===== src/rtl/ir_prefetch_pkg.sv =====
// Shared constants for the instruction register / prefetch queue slice.
package ir_prefetch_pkg;
  localparam int unsigned IR_WIDTH    = 8;
  localparam int unsigned IR_DEPTH    = 4;
  localparam logic [7:0]  IR_RESET_OP = 8'h00;  // BRK
endpackage


===== src/rtl/ir_prefetch_if.sv =====
// Predecode-to-decoder bus: fetch/advance/flush controls in, IR and queue status out.
interface ir_prefetch_if #(
  parameter int unsigned WIDTH = 8,
  parameter int unsigned DEPTH = 4
);
  localparam int unsigned CW = $clog2(DEPTH + 1);

  logic [WIDTH-1:0] n_PD;
  logic             FETCH;
  logic             NEXT;
  logic             FLUSH;
  logic [WIDTH-1:0] IR;
  logic             IR_VALID;
  logic [CW-1:0]    COUNT;
  logic             FULL;
  logic             EMPTY;
  logic             OVF;

  modport master (
    output n_PD, FETCH, NEXT, FLUSH,
    input  IR, IR_VALID, COUNT, FULL, EMPTY, OVF
  );
  modport slave (
    input  n_PD, FETCH, NEXT, FLUSH,
    output IR, IR_VALID, COUNT, FULL, EMPTY, OVF
  );
endinterface


===== src/rtl/ir_queue.sv =====
// Circular prefetch buffer; any DEPTH >= 1, pointers wrap explicitly at DEPTH-1.
module ir_queue #(
  parameter int unsigned WIDTH = 8,
  parameter int unsigned DEPTH = 4,
  localparam int unsigned PW = (DEPTH > 1) ? $clog2(DEPTH) : 1,
  localparam int unsigned CW = $clog2(DEPTH + 1)
) (
  input  logic             CLK,
  input  logic             RST,
  input  logic             flush,
  input  logic             push,
  input  logic             pop,
  input  logic [WIDTH-1:0] wdata,
  output logic [WIDTH-1:0] rdata,
  output logic [CW-1:0]    count,
  output logic             full,
  output logic             empty
);
  logic [DEPTH-1:0][WIDTH-1:0] mem;
  logic [PW-1:0]               wp, rp;

  function automatic logic [PW-1:0] inc(input logic [PW-1:0] p);
    return (p == PW'(DEPTH - 1)) ? '0 : p + PW'(1);
  endfunction

  // Storage needs no reset: COUNT gates what is visible.
  always_ff @(posedge CLK)
    if (push) mem[wp] <= wdata;

  always_ff @(posedge CLK or posedge RST) begin
    if (RST) begin
      wp    <= '0;
      rp    <= '0;
      count <= '0;
    end else if (flush) begin
      wp    <= '0;
      rp    <= '0;
      count <= '0;
    end else begin
      if (push) wp <= inc(wp);
      if (pop)  rp <= inc(rp);
      case ({push, pop})
        2'b10:   count <= count + CW'(1);
        2'b01:   count <= count - CW'(1);
        default: count <= count;
      endcase
    end
  end

  assign rdata = mem[rp];
  assign full  = (count == CW'(DEPTH));
  assign empty = (count == '0);
endmodule


===== src/rtl/ir_prefetch.sv =====
// Instruction register fed by a prefetch queue, with empty-queue bypass and sticky overflow.
module ir_prefetch
  import ir_prefetch_pkg::*;
#(
  parameter int unsigned    WIDTH    = IR_WIDTH,
  parameter int unsigned    DEPTH    = IR_DEPTH,
  parameter logic [WIDTH-1:0] RESET_OP = WIDTH'(IR_RESET_OP),
  parameter bit             INV_IN   = 1'b1
) (
  input logic CLK,
  input logic RST,
  ir_prefetch_if.slave bus
);
  localparam int unsigned CW = $clog2(DEPTH + 1);

  logic [WIDTH-1:0] d, head, ir_q;
  logic             ir_vld_q, ovf_q;
  logic [CW-1:0]    count;
  logic             full, empty;
  logic             take, deq, bypass, want_push, push, drop;

  assign d = INV_IN ? ~bus.n_PD : bus.n_PD;

  // FLUSH masks every queue action; IR_VALID is cleared separately below.
  always_comb begin
    take      = bus.NEXT | ~ir_vld_q;
    deq       = take & ~empty & ~bus.FLUSH;
    bypass    = take & empty & bus.FETCH;
    want_push = bus.FETCH & ~bypass & ~bus.FLUSH;
    push      = want_push & (~full | deq);
    drop      = want_push & full & ~deq;
  end

  ir_queue #(.WIDTH(WIDTH), .DEPTH(DEPTH)) u_queue (
    .CLK   (CLK),
    .RST   (RST),
    .flush (bus.FLUSH),
    .push  (push),
    .pop   (deq),
    .wdata (d),
    .rdata (head),
    .count (count),
    .full  (full),
    .empty (empty)
  );

  always_ff @(posedge CLK or posedge RST) begin
    if (RST) begin
      ir_q     <= RESET_OP;
      ir_vld_q <= 1'b0;
    end else if (bus.FLUSH) begin
      ir_vld_q <= 1'b0;
    end else if (take) begin
      if (!empty) begin
        ir_q     <= head;
        ir_vld_q <= 1'b1;
      end else if (bus.FETCH) begin
        ir_q     <= d;
        ir_vld_q <= 1'b1;
      end else begin
        ir_vld_q <= 1'b0;
      end
    end
  end

  always_ff @(posedge CLK or posedge RST) begin
    if (RST)       ovf_q <= 1'b0;
    else if (drop) ovf_q <= 1'b1;
  end

  assign bus.IR       = ir_q;
  assign bus.IR_VALID = ir_vld_q;
  assign bus.COUNT    = count;
  assign bus.FULL     = full;
  assign bus.EMPTY    = empty;
  assign bus.OVF      = ovf_q;
endmodule


===== src/flat_wrapper.sv =====
// flat-port wrapper written by rule: the top's interface ports become plain ports
module ir_prefetch_flat import ir_prefetch_pkg::*;
#(
  parameter int unsigned    WIDTH    = IR_WIDTH,
  parameter int unsigned    DEPTH    = IR_DEPTH,
  parameter logic [WIDTH-1:0] RESET_OP = WIDTH'(IR_RESET_OP),
  parameter bit             INV_IN   = 1'b1
)
  (CLK, RST, bus_n_PD, bus_FETCH, bus_NEXT, bus_FLUSH, bus_IR, bus_IR_VALID, bus_COUNT, bus_FULL, bus_EMPTY, bus_OVF);
  ir_prefetch_if #(.WIDTH(WIDTH), .DEPTH(DEPTH)) bus_i ();
  input logic CLK;
  input logic RST;
  input wire logic [$bits(bus_i.n_PD)-1:0] bus_n_PD;
  input wire logic [$bits(bus_i.FETCH)-1:0] bus_FETCH;
  input wire logic [$bits(bus_i.NEXT)-1:0] bus_NEXT;
  input wire logic [$bits(bus_i.FLUSH)-1:0] bus_FLUSH;
  output wire logic [$bits(bus_i.IR)-1:0] bus_IR;
  output wire logic [$bits(bus_i.IR_VALID)-1:0] bus_IR_VALID;
  output wire logic [$bits(bus_i.COUNT)-1:0] bus_COUNT;
  output wire logic [$bits(bus_i.FULL)-1:0] bus_FULL;
  output wire logic [$bits(bus_i.EMPTY)-1:0] bus_EMPTY;
  output wire logic [$bits(bus_i.OVF)-1:0] bus_OVF;
  assign bus_i.n_PD = bus_n_PD;
  assign bus_i.FETCH = bus_FETCH;
  assign bus_i.NEXT = bus_NEXT;
  assign bus_i.FLUSH = bus_FLUSH;
  assign bus_IR = bus_i.IR;
  assign bus_IR_VALID = bus_i.IR_VALID;
  assign bus_COUNT = bus_i.COUNT;
  assign bus_FULL = bus_i.FULL;
  assign bus_EMPTY = bus_i.EMPTY;
  assign bus_OVF = bus_i.OVF;
  ir_prefetch #(.WIDTH(WIDTH), .DEPTH(DEPTH), .RESET_OP(RESET_OP), .INV_IN(INV_IN)) u_core (.CLK(CLK), .RST(RST), .bus(bus_i));
endmodule

===== config.mk =====
export PLATFORM = ihp-sg13g2
export DESIGN_NAME = ir_prefetch_flat
export DESIGN_NICKNAME = d
export VERILOG_FILES = /design/src/rtl/ir_prefetch_pkg.sv /design/src/rtl/ir_prefetch_if.sv /design/src/rtl/ir_queue.sv /design/src/rtl/ir_prefetch.sv /design/src/flat_wrapper.sv
export SDC_FILE = /design/constraint.sdc
export NUM_CORES = 1
export LEC_CHECK = 0
export ABC_AREA = 0
export BUFFER_PORTS_ARGS = -buffer_cell sg13g2_buf_2
export CORE_ASPECT_RATIO = 1.75
export CORE_MARGIN = 20
export CORE_UTILIZATION = 60
export DETAILED_ROUTE_END_ITERATION = 8
export PLACE_DENSITY = 0.83
export SYNTH_ARGS = -nofsm -noshare
export SYNTH_HDL_FRONTEND = slang
export SYNTH_HIERARCHICAL = 1
export SYNTH_SLANG_ARGS = --single-unit
export TNS_END_PERCENT = 1

===== constraint.sdc =====
create_clock -name CLK -period 3.23 [get_ports CLK]
set_input_delay 0.1615 -clock CLK [delete_from_list [all_inputs] [get_ports CLK]]
set_output_delay 0.1615 -clock CLK [all_outputs]
set_load 0.005 [all_outputs]

==> results of run 1 <==
layer usage:
metal	vias up	track usage [%]	wire length, um
Metal5	-	0	0
Metal4	0	0	86
Metal3	19	8.68	2690
Metal2	663	18.1	3850
Metal1	740	-	-
cells by family (layout without fill, tap and decap cells):
| logic type | Yosys count | in the layout | share of synthesized area, % |
|---|---|---|---|
| compound gates | 3 | 3 | 0.691 |
| xor+xnor | 6 | 6 | 2.08 |
| buf+inv | 20 | 61 | 4.06 |
| flops | 49 | 49 | 57.2 |
| mux | 58 | 58 | 28.9 |
| other cells | 1 | 32 | 0.173 |
| simple gates | 31 | 31 | 6.92 |
layout make-up:
cell class / count / area [um2] / share of cell area [%]
sequential: 49 / 2400 / 50.2
clock inverter: 7 / 38.1 / 0.798
inverter: 13 / 76.2 / 1.60
clock buffer: 9 / 131 / 2.73
timing repair buffer: 32 / 281 / 5.89
tie: 32 / 232 / 4.86
multi-input combinational: 98 / 1620 / 33.9
power by group through the flow:
stage	Sequential [mW]	Combinational, mW	Clock (mW)
floorplan	1.13	0.415	0
global placement	1.15	0.521	0
detailed placement	1.16	0.534	0
CTS	1.15	0.538	0.248
global route	1.16	0.570	0.267
finish	1.15	0.530	0.241
stage by stage:
stage / hold WS [ns] / std cells / setup WS [ns]
global route: 0.0724 / 240 / 1.39
CTS: 0.0789 / 240 / 1.50
finish: 0.0872 / 240 / 1.49
floorplan: 0.214 / 199 / 1.79
detailed placement: 0.293 / 224 / 1.53
global placement: 0.276 / 224 / 1.63
state kept, by name (all words and copies together) (netlist names):
name	flops
u_core/bus.IR	8
u_core/u_queue/count	3
u_core/u_queue/mem	32
u_core/bus.OVF	1
u_core/bus.IR_VALID	1
u_core/u_queue/wp	2
u_core/u_queue/rp	2
critical path: cells and delay by family, from the launching register on:
kind | cells | cell delay, ns
simple gates | 4 | 1.09
flops | 1 | 0.26
mux | 1 | 0.25
worst max path at each step:
stage | from | to | cells after the start
2_1_floorplan | u_core/u_queue/count[0]$_DFFE_PP0P_ | u_core/u_queue/mem[0]$_DFFE_PP_ | 8
3_5_place_dp | u_core/u_queue/count[0]$_DFFE_PP0P_ | u_core/u_queue/mem[31]$_DFFE_PP_ | 5
3_3_place_gp | u_core/bus.IR_VALID$_DFFE_PP0P_ | u_core/u_queue/mem[24]$_DFFE_PP_ | 5
4_1_cts | u_core/u_queue/count[0]$_DFFE_PP0P_ | u_core/u_queue/mem[31]$_DFFE_PP_ | 5
6_report | u_core/u_queue/count[0]$_DFFE_PP0P_ | u_core/u_queue/mem[31]$_DFFE_PP_ | 5
5_1_grt | u_core/u_queue/count[0]$_DFFE_PP0P_ | u_core/u_queue/mem[31]$_DFFE_PP_ | 5
synth_stat cells (2+ instances only):
library cell and instances:
buf_2 3, nor3_1 2, dfrbpq_1 49, a21oi_1 2, nand2_1 3, and2_1 2
xnor2_1 3, inv_1 12, nand2b_1 2, mux2_1 50, nor2b_1 5, nor3_2 2
xor2_1 3, buf_1 3, mux4_1 8, nor2_1 9
==> flow_summary.json, run 1 <==
{
  "synth_top_area_share_pct": 57.2,
  "crit_chain": "nor3_1 > nand2b_1 > and4_1 > nand3_1 > mux2_1",
  "outcome": "completed",
  "crit_type": "flip-flop to flip-flop",
  "fmax_mhz": 576,
  "grtUsageTotal_pct": 6.34,
  "max_slew.worst_pin.slew_ns": 0.607,
  "area_growth_pct": 13.8,
  "vias_per_cell": 5.93,
  "core_um2": 6660,
  "cts.repair.resized": 0,
  "grt_overflow": 0,
  "p_int_mw": 1.52,
  "report.final.slew_viol_count": 0,
  "reg2reg_depth": 5,
  "ys_seq_elements": 49,
  "antenna_cells": 0,
  "ys_seq_area_share_pct": 57.2,
  "die_x_um": 103,
  "swShare_pct": 21.0,
  "switchingPower_uw": 402,
  "path_clk_slew_ns": 0.05,
  "post-cts-setup-buffers": 0,
  "ant_nets": 0,
  "p_leak_nw": 143,
  "hp-class": "input port to flip-flop",
  "worstHoldPathCells": 2,
  "die_h_um": 151,
  "final_cell_mix": "mux2_1 (50), dfrbpq_1 (49), tiehi (32)",
  "cts_sinks": 49,
  "netlist_instances": 168,
  "ios": 28,
  "wl_mm": 6.63,
  "final.setup.tns_ns": 0,
  "hold_start": "bus_FLUSH",
  "final_common_cell": "mux2_1",
  "synth_area_leaders": "dfrbpq_1 (57%), mux2_1 (22%), mux4_1 (7.3%)",
  "cts_htree_levels": 3,
  "p_total_mw": 1.92,
  "drv_fanout": 0,
  "placed_area_um2": 4610,
  "wire_per_inst_um": 27.6,
  "finalClockSkew_ns": 0.00401,
  "portBuffers": 27,
  "fillers": 297,
  "finalSetupViolCount": 0,
  "reg2reg_to": "u_core/u_queue/mem[31]$_DFFE_PP_",
  "root_buffer": "buf_4",
  "tritoncts": "built",
  "num_vias": 1422,
  "cts_buffers": 9,
  "r2r_slack_ns": 1.49,
  "p_comb_share_pct": 27.6,
  "cts_hold_buf": 0,
  "r2r-start": "u_core/u_queue/count[0]$_DFFE_PP0P_",
  "worstPathRequired_ns": 3.35,
  "route.detailed.drc": 0,
  "relSlewSlack_pct": 75.8,
  "start_kind": "flip-flop",
  "finalCriticalPeriod_ns": 1.74,
  "layout-drive-gt1-share_pct": 17.1,
  "yosys.area.top_type": "dfrbpq_1",
  "power_per_cell_area_nw_per_um2": 401,
  "critPathArrivalTime_ns": 1.85,
  "grt_pass1_wl_mm": 10.3,
  "gp_congestion": 0.508,
  "syn_area_per_cell_um2": 25.0,
  "whs_endpoint": "u_core/bus.IR_VALID$_DFFE_PP0P_",
  "tap_cells": 0,
  "netlist_area_um2": 4200,
  "p_clk_share_pct": 12.5,
  "crit_path_end_kind": "flip-flop",
  "final_area_um2": 4780,
  "synth-warning-count": 5,
  "postLayoutCoreUtil_pct": 71.8,
  "ir_worst_vdd_mv": 3.21,
  "critical_path.max_stage_delay_ns": 0.55,
  "sequentialPowerShare_pct": 59.8,
  "hold_viol": 0,
  "dieArea_um2": 15500,
  "cap_violations": 0,
  "grt_max_degree": 9,
  "place_hpwl_mm": 5.08,
  "cts_max_path_buffers": 2,
  "clk_latency_ns": 0.23,
  "yosysUniqueCellTypes": 26,
  "drt-pass1-iter-count": 4,
  "start_util_pct": 63.1,
  "grt_pass1_vias": 1544,
  "crit_slowest_cell": "nand3_1",
  "rows": 28,
  "crit_fanout": 8,
  "rsz0062_at_grt": "false",
  "fin_crit_sh_pct": 53.7,
  "final_nets": 248,
  "ys.flop_type": "dfrbpq_1",
  "drt-initial-drc-count": 53,
  "antenna_found_initial": 0
}
(Power assumes the default switching activity.)
==> run 2: changes to the inputs <==
Settings changed: ABC_AREA 0 to 1, CORE_UTILIZATION 60 to 58, PLACE_DENSITY 0.83 to 0.8.
Clock period 3.23 ns to 1.7 ns, I/O delays scaled along.
==> run 2 against run 1 <==
Clock-buffer cell count unchanged. Cell area is 5.7% higher. Largest cell class unchanged. Critical endpoint is now u_core/bus.IR[6]$_DFFE_PP0P_. Synthesized cell count increased by 74%. Fmax grew 19%. Hold slack worse by 0.023 ns. Die area increased by 6.6%. Sequential power increased by 90%.
==> flow_summary.json, run 2 <==
{
  "final_cells": 375,
  "drt-initial-drc-count": 136,
  "reg2reg_to": "u_core/bus.IR[6]$_DFFE_PP0P_",
  "num_vias": 2078,
  "area_growth_pct": 13.3,
  "start_util_pct": 61.8,
  "ant_nets": 0,
  "reg2reg_depth": 8,
  "ys_seq_elements": 49,
  "p_leak_nw": 155,
  "synth-warning-count": 5,
  "grt_overflow": 0,
  "regMostFlops": "u_core/u_queue/mem",
  "gr-usage-metal4_pct": 0,
  "post-cts-setup-buffers": 0,
  "dieArea_um2": 16600,
  "rsz0062_at_grt": "false",
  "worstPathRequired_ns": 1.82,
  "outcome": "completed",
  "netlist_instances": 293,
  "relSlewSlack_pct": 88.7,
  "p_comb_share_pct": 24.6,
  "finalClockSkew_ns": 0.00596,
  "die_x_um": 106,
  "fillers": 370,
  "final_nets": 383,
  "hold_viol": 0,
  "crit_fanout": 8,
  "root_buffer": "buf_4",
  "antenna_cells": 0,
  "crit_type": "flip-flop to flip-flop",
  "cap_violations": 0,
  "fin_crit_sh_pct": 85.6,
  "clk_latency_ns": 0.23,
  "cts.repair.resized": 0,
  "r2r-start": "u_core/u_queue/count[0]$_DFFE_PP0P_",
  "core_um2": 7210,
  "synth_common_cells": "nand2_1 (79), dfrbpq_1 (49), a21oi_1 (36), inv_1 (27), o21ai_1 (27)",
  "yosys.area.top_type": "dfrbpq_1",
  "cts_sinks": 49,
  "crit_path_end_kind": "flip-flop",
  "power_per_cell_area_nw_per_um2": 695,
  "antenna_found_initial": 0,
  "ios": 28,
  "ir_worst_vdd_mv": 5.18,
  "rows": 29,
  "final_common_cell": "nand2_1",
  "die_h_um": 156,
  "final_area_um2": 5050,
  "drt-pass1-iter-count": 4,
  "final.setup.tns_ns": 0,
  "tritoncts": "built",
  "report.final.slew_viol_count": 0,
  "critPathArrivalTime_ns": 1.57,
  "syn_area_per_cell_um2": 15.2,
  "placed_area_um2": 4880,
  "sequentialPowerShare_pct": 62.1,
  "wl_mm": 7.78,
  "portBuffers": 27,
  "cts_buffers": 9,
  "place_hpwl_mm": 5.96,
  "finalWorstSetupSlack_ns": 0.245,
  "start_kind": "flip-flop",
  "layout-drive-gt1-share_pct": 15.2,
  "cts_max_path_buffers": 2,
  "wire_per_inst_um": 20.8,
  "p_clk_share_pct": 13.3,
  "gp_congestion": 0.480,
  "path_clk_slew_ns": 0.05,
  "synth_top_area_share_pct": 53.8,
  "largest_reg_flops": 32,
  "whs_endpoint": "u_core/bus.IR_VALID$_DFFE_PP0P_",
  "tap_cells": 0,
  "r2r_slack_ns": 0.25,
  "hold_ws_ns": 0.0645,
  "ys.flop_type": "dfrbpq_1",
  "worstHoldPathCells": 2,
  "dp_slack_ns": 0.284,
  "fmax_mhz": 687,
  "max_slew.worst_pin.slew_ns": 0.284,
  "grt_util_metal2_pct": 19.5,
  "finalSetupViolCount": 0,
  "hp-class": "input port to flip-flop",
  "ys_seq_area_share_pct": 53.8,
  "grtUsageTotal_pct": 7.09,
  "cts_hold_buf": 0,
  "swShare_pct": 25.8,
  "grt_pass1_wl_mm": 12.5,
  "synth_area_leaders": "dfrbpq_1 (54%), nand2_1 (13%), a21oi_1 (7.3%)",
  "final_cell_mix": "nand2_1 (79), dfrbpq_1 (49), a21oi_1 (36)",
  "yosysUniqueCellTypes": 20,
  "grt_max_degree": 9,
  "drv_fanout": 0,
  "synth_most_common_cell": "nand2_1",
  "switchingPower_uw": 906,
  "grt_pass1_vias": 2042,
  "route.detailed.drc": 0,
  "vias_per_cell": 5.54,
  "gr-max-usage-layer": "Metal2",
  "cts_htree_levels": 3,
  "grt.metal3_usage_pct": 9.97,
  "netlist_area_um2": 4460,
  "placed_cells": 359,
  "finalCriticalPeriod_ns": 1.45,
  "hold_start": "bus_FLUSH",
  "p_int_mw": 2.61
}
[run 2: changes by cell type after synthesis, moves of 4 or more]
| cell | previous run | this run |
|---|---|---|
| nand2_1 | 3 | 79 |
| mux2_1 | 50 | 0 |
| a21oi_1 | 2 | 36 |
| o21ai_1 | 0 | 27 |
| inv_1 | 12 | 27 |
| nor2_1 | 9 | 20 |
| mux4_1 | 8 | 0 |
| a22oi_1 | 1 | 8 |
| inv_2 | 0 | 7 |
| nand2_2 | 0 | 7 |
| buf_4 | 0 | 5 |
| nand3_1 | 1 | 5 |
[run 2: worst max path at each step]
stage	from	to	slack, ns	cells past startpoint
floorplan	u_core/u_queue/count[0]$_DFFE_PP0P_	u_core/u_queue/count[2]$_DFFE_PP0P_	0.29	10
global route	u_core/u_queue/count[0]$_DFFE_PP0P_	u_core/u_queue/mem[27]$_DFFE_PP_	0.12	9
CTS	u_core/u_queue/count[0]$_DFFE_PP0P_	u_core/bus.IR[6]$_DFFE_PP0P_	0.25	8
detailed placement	u_core/u_queue/count[0]$_DFFE_PP0P_	u_core/u_queue/mem[4]$_DFFE_PP_	0.28	7
finish	u_core/u_queue/count[0]$_DFFE_PP0P_	u_core/bus.IR[6]$_DFFE_PP0P_	0.25	8
global placement	u_core/u_queue/count[0]$_DFFE_PP0P_	u_core/bus.IR[6]$_DFFE_PP0P_	0.34	8
[run 2: power by group through the flow]
| stage | combinational [mW] | sequential [mW] | clock [mW] |
|---|---|---|---|
| 6_report | 0.865 | 2.18 | 0.466 |
| 4_1_cts | 0.871 | 2.18 | 0.479 |
| 2_1_floorplan | 0.660 | 2.17 | 0 |
| 3_3_place_gp | 0.834 | 2.19 | 0 |
| 3_5_place_dp | 0.859 | 2.20 | 0 |
| 5_1_grt | 0.981 | 2.21 | 0.522 |
[run 2: layer usage]
layer / up-vias / wire length, um
Metal2: 922 / 4260
Metal4: 2 / 286
Metal5: - / 1
Metal1: 1102 / -
Metal3: 52 / 3230
[run 2: critical path, stage by stage, from the launching register on]
cell and delay (ns):
dfrbpq_1 0.23, nor3_1 0.21, buf_1 0.19, buf_1 0.18
buf_1 0.22, nor2_1 0.10, a21oi_1 0.11, nand2_1 0.07
nand2_1 0.03
[run 2: final cells by class]
class | count | area (um2) | area share (%)
tie cells | 32 | 232 | 4.60
multi-input cells | 197 | 1650 | 32.7
flip-flops and latches | 49 | 2400 | 47.5
inverters | 34 | 198 | 3.92
repair buffers | 47 | 399 | 7.91
clock buffers | 9 | 131 | 2.59
clock inverters | 7 | 38.1 | 0.755
[run 2: stage by stage]
stage	util [%]	power, mW
floorplan	-	2.83
global placement	67.7	3.02
detailed placement	67.7	3.06
CTS	70.0	3.53
global route	70.0	3.71
finish	70.0	3.51
[run 2: kinds of logic after synthesis]
group | after synthesis | share of synthesized area, %
compound gates | 73 | 15.4
buf+inv | 46 | 8.95
flops | 49 | 53.8
other cells | 1 | 0.163
simple gates | 124 | 21.6
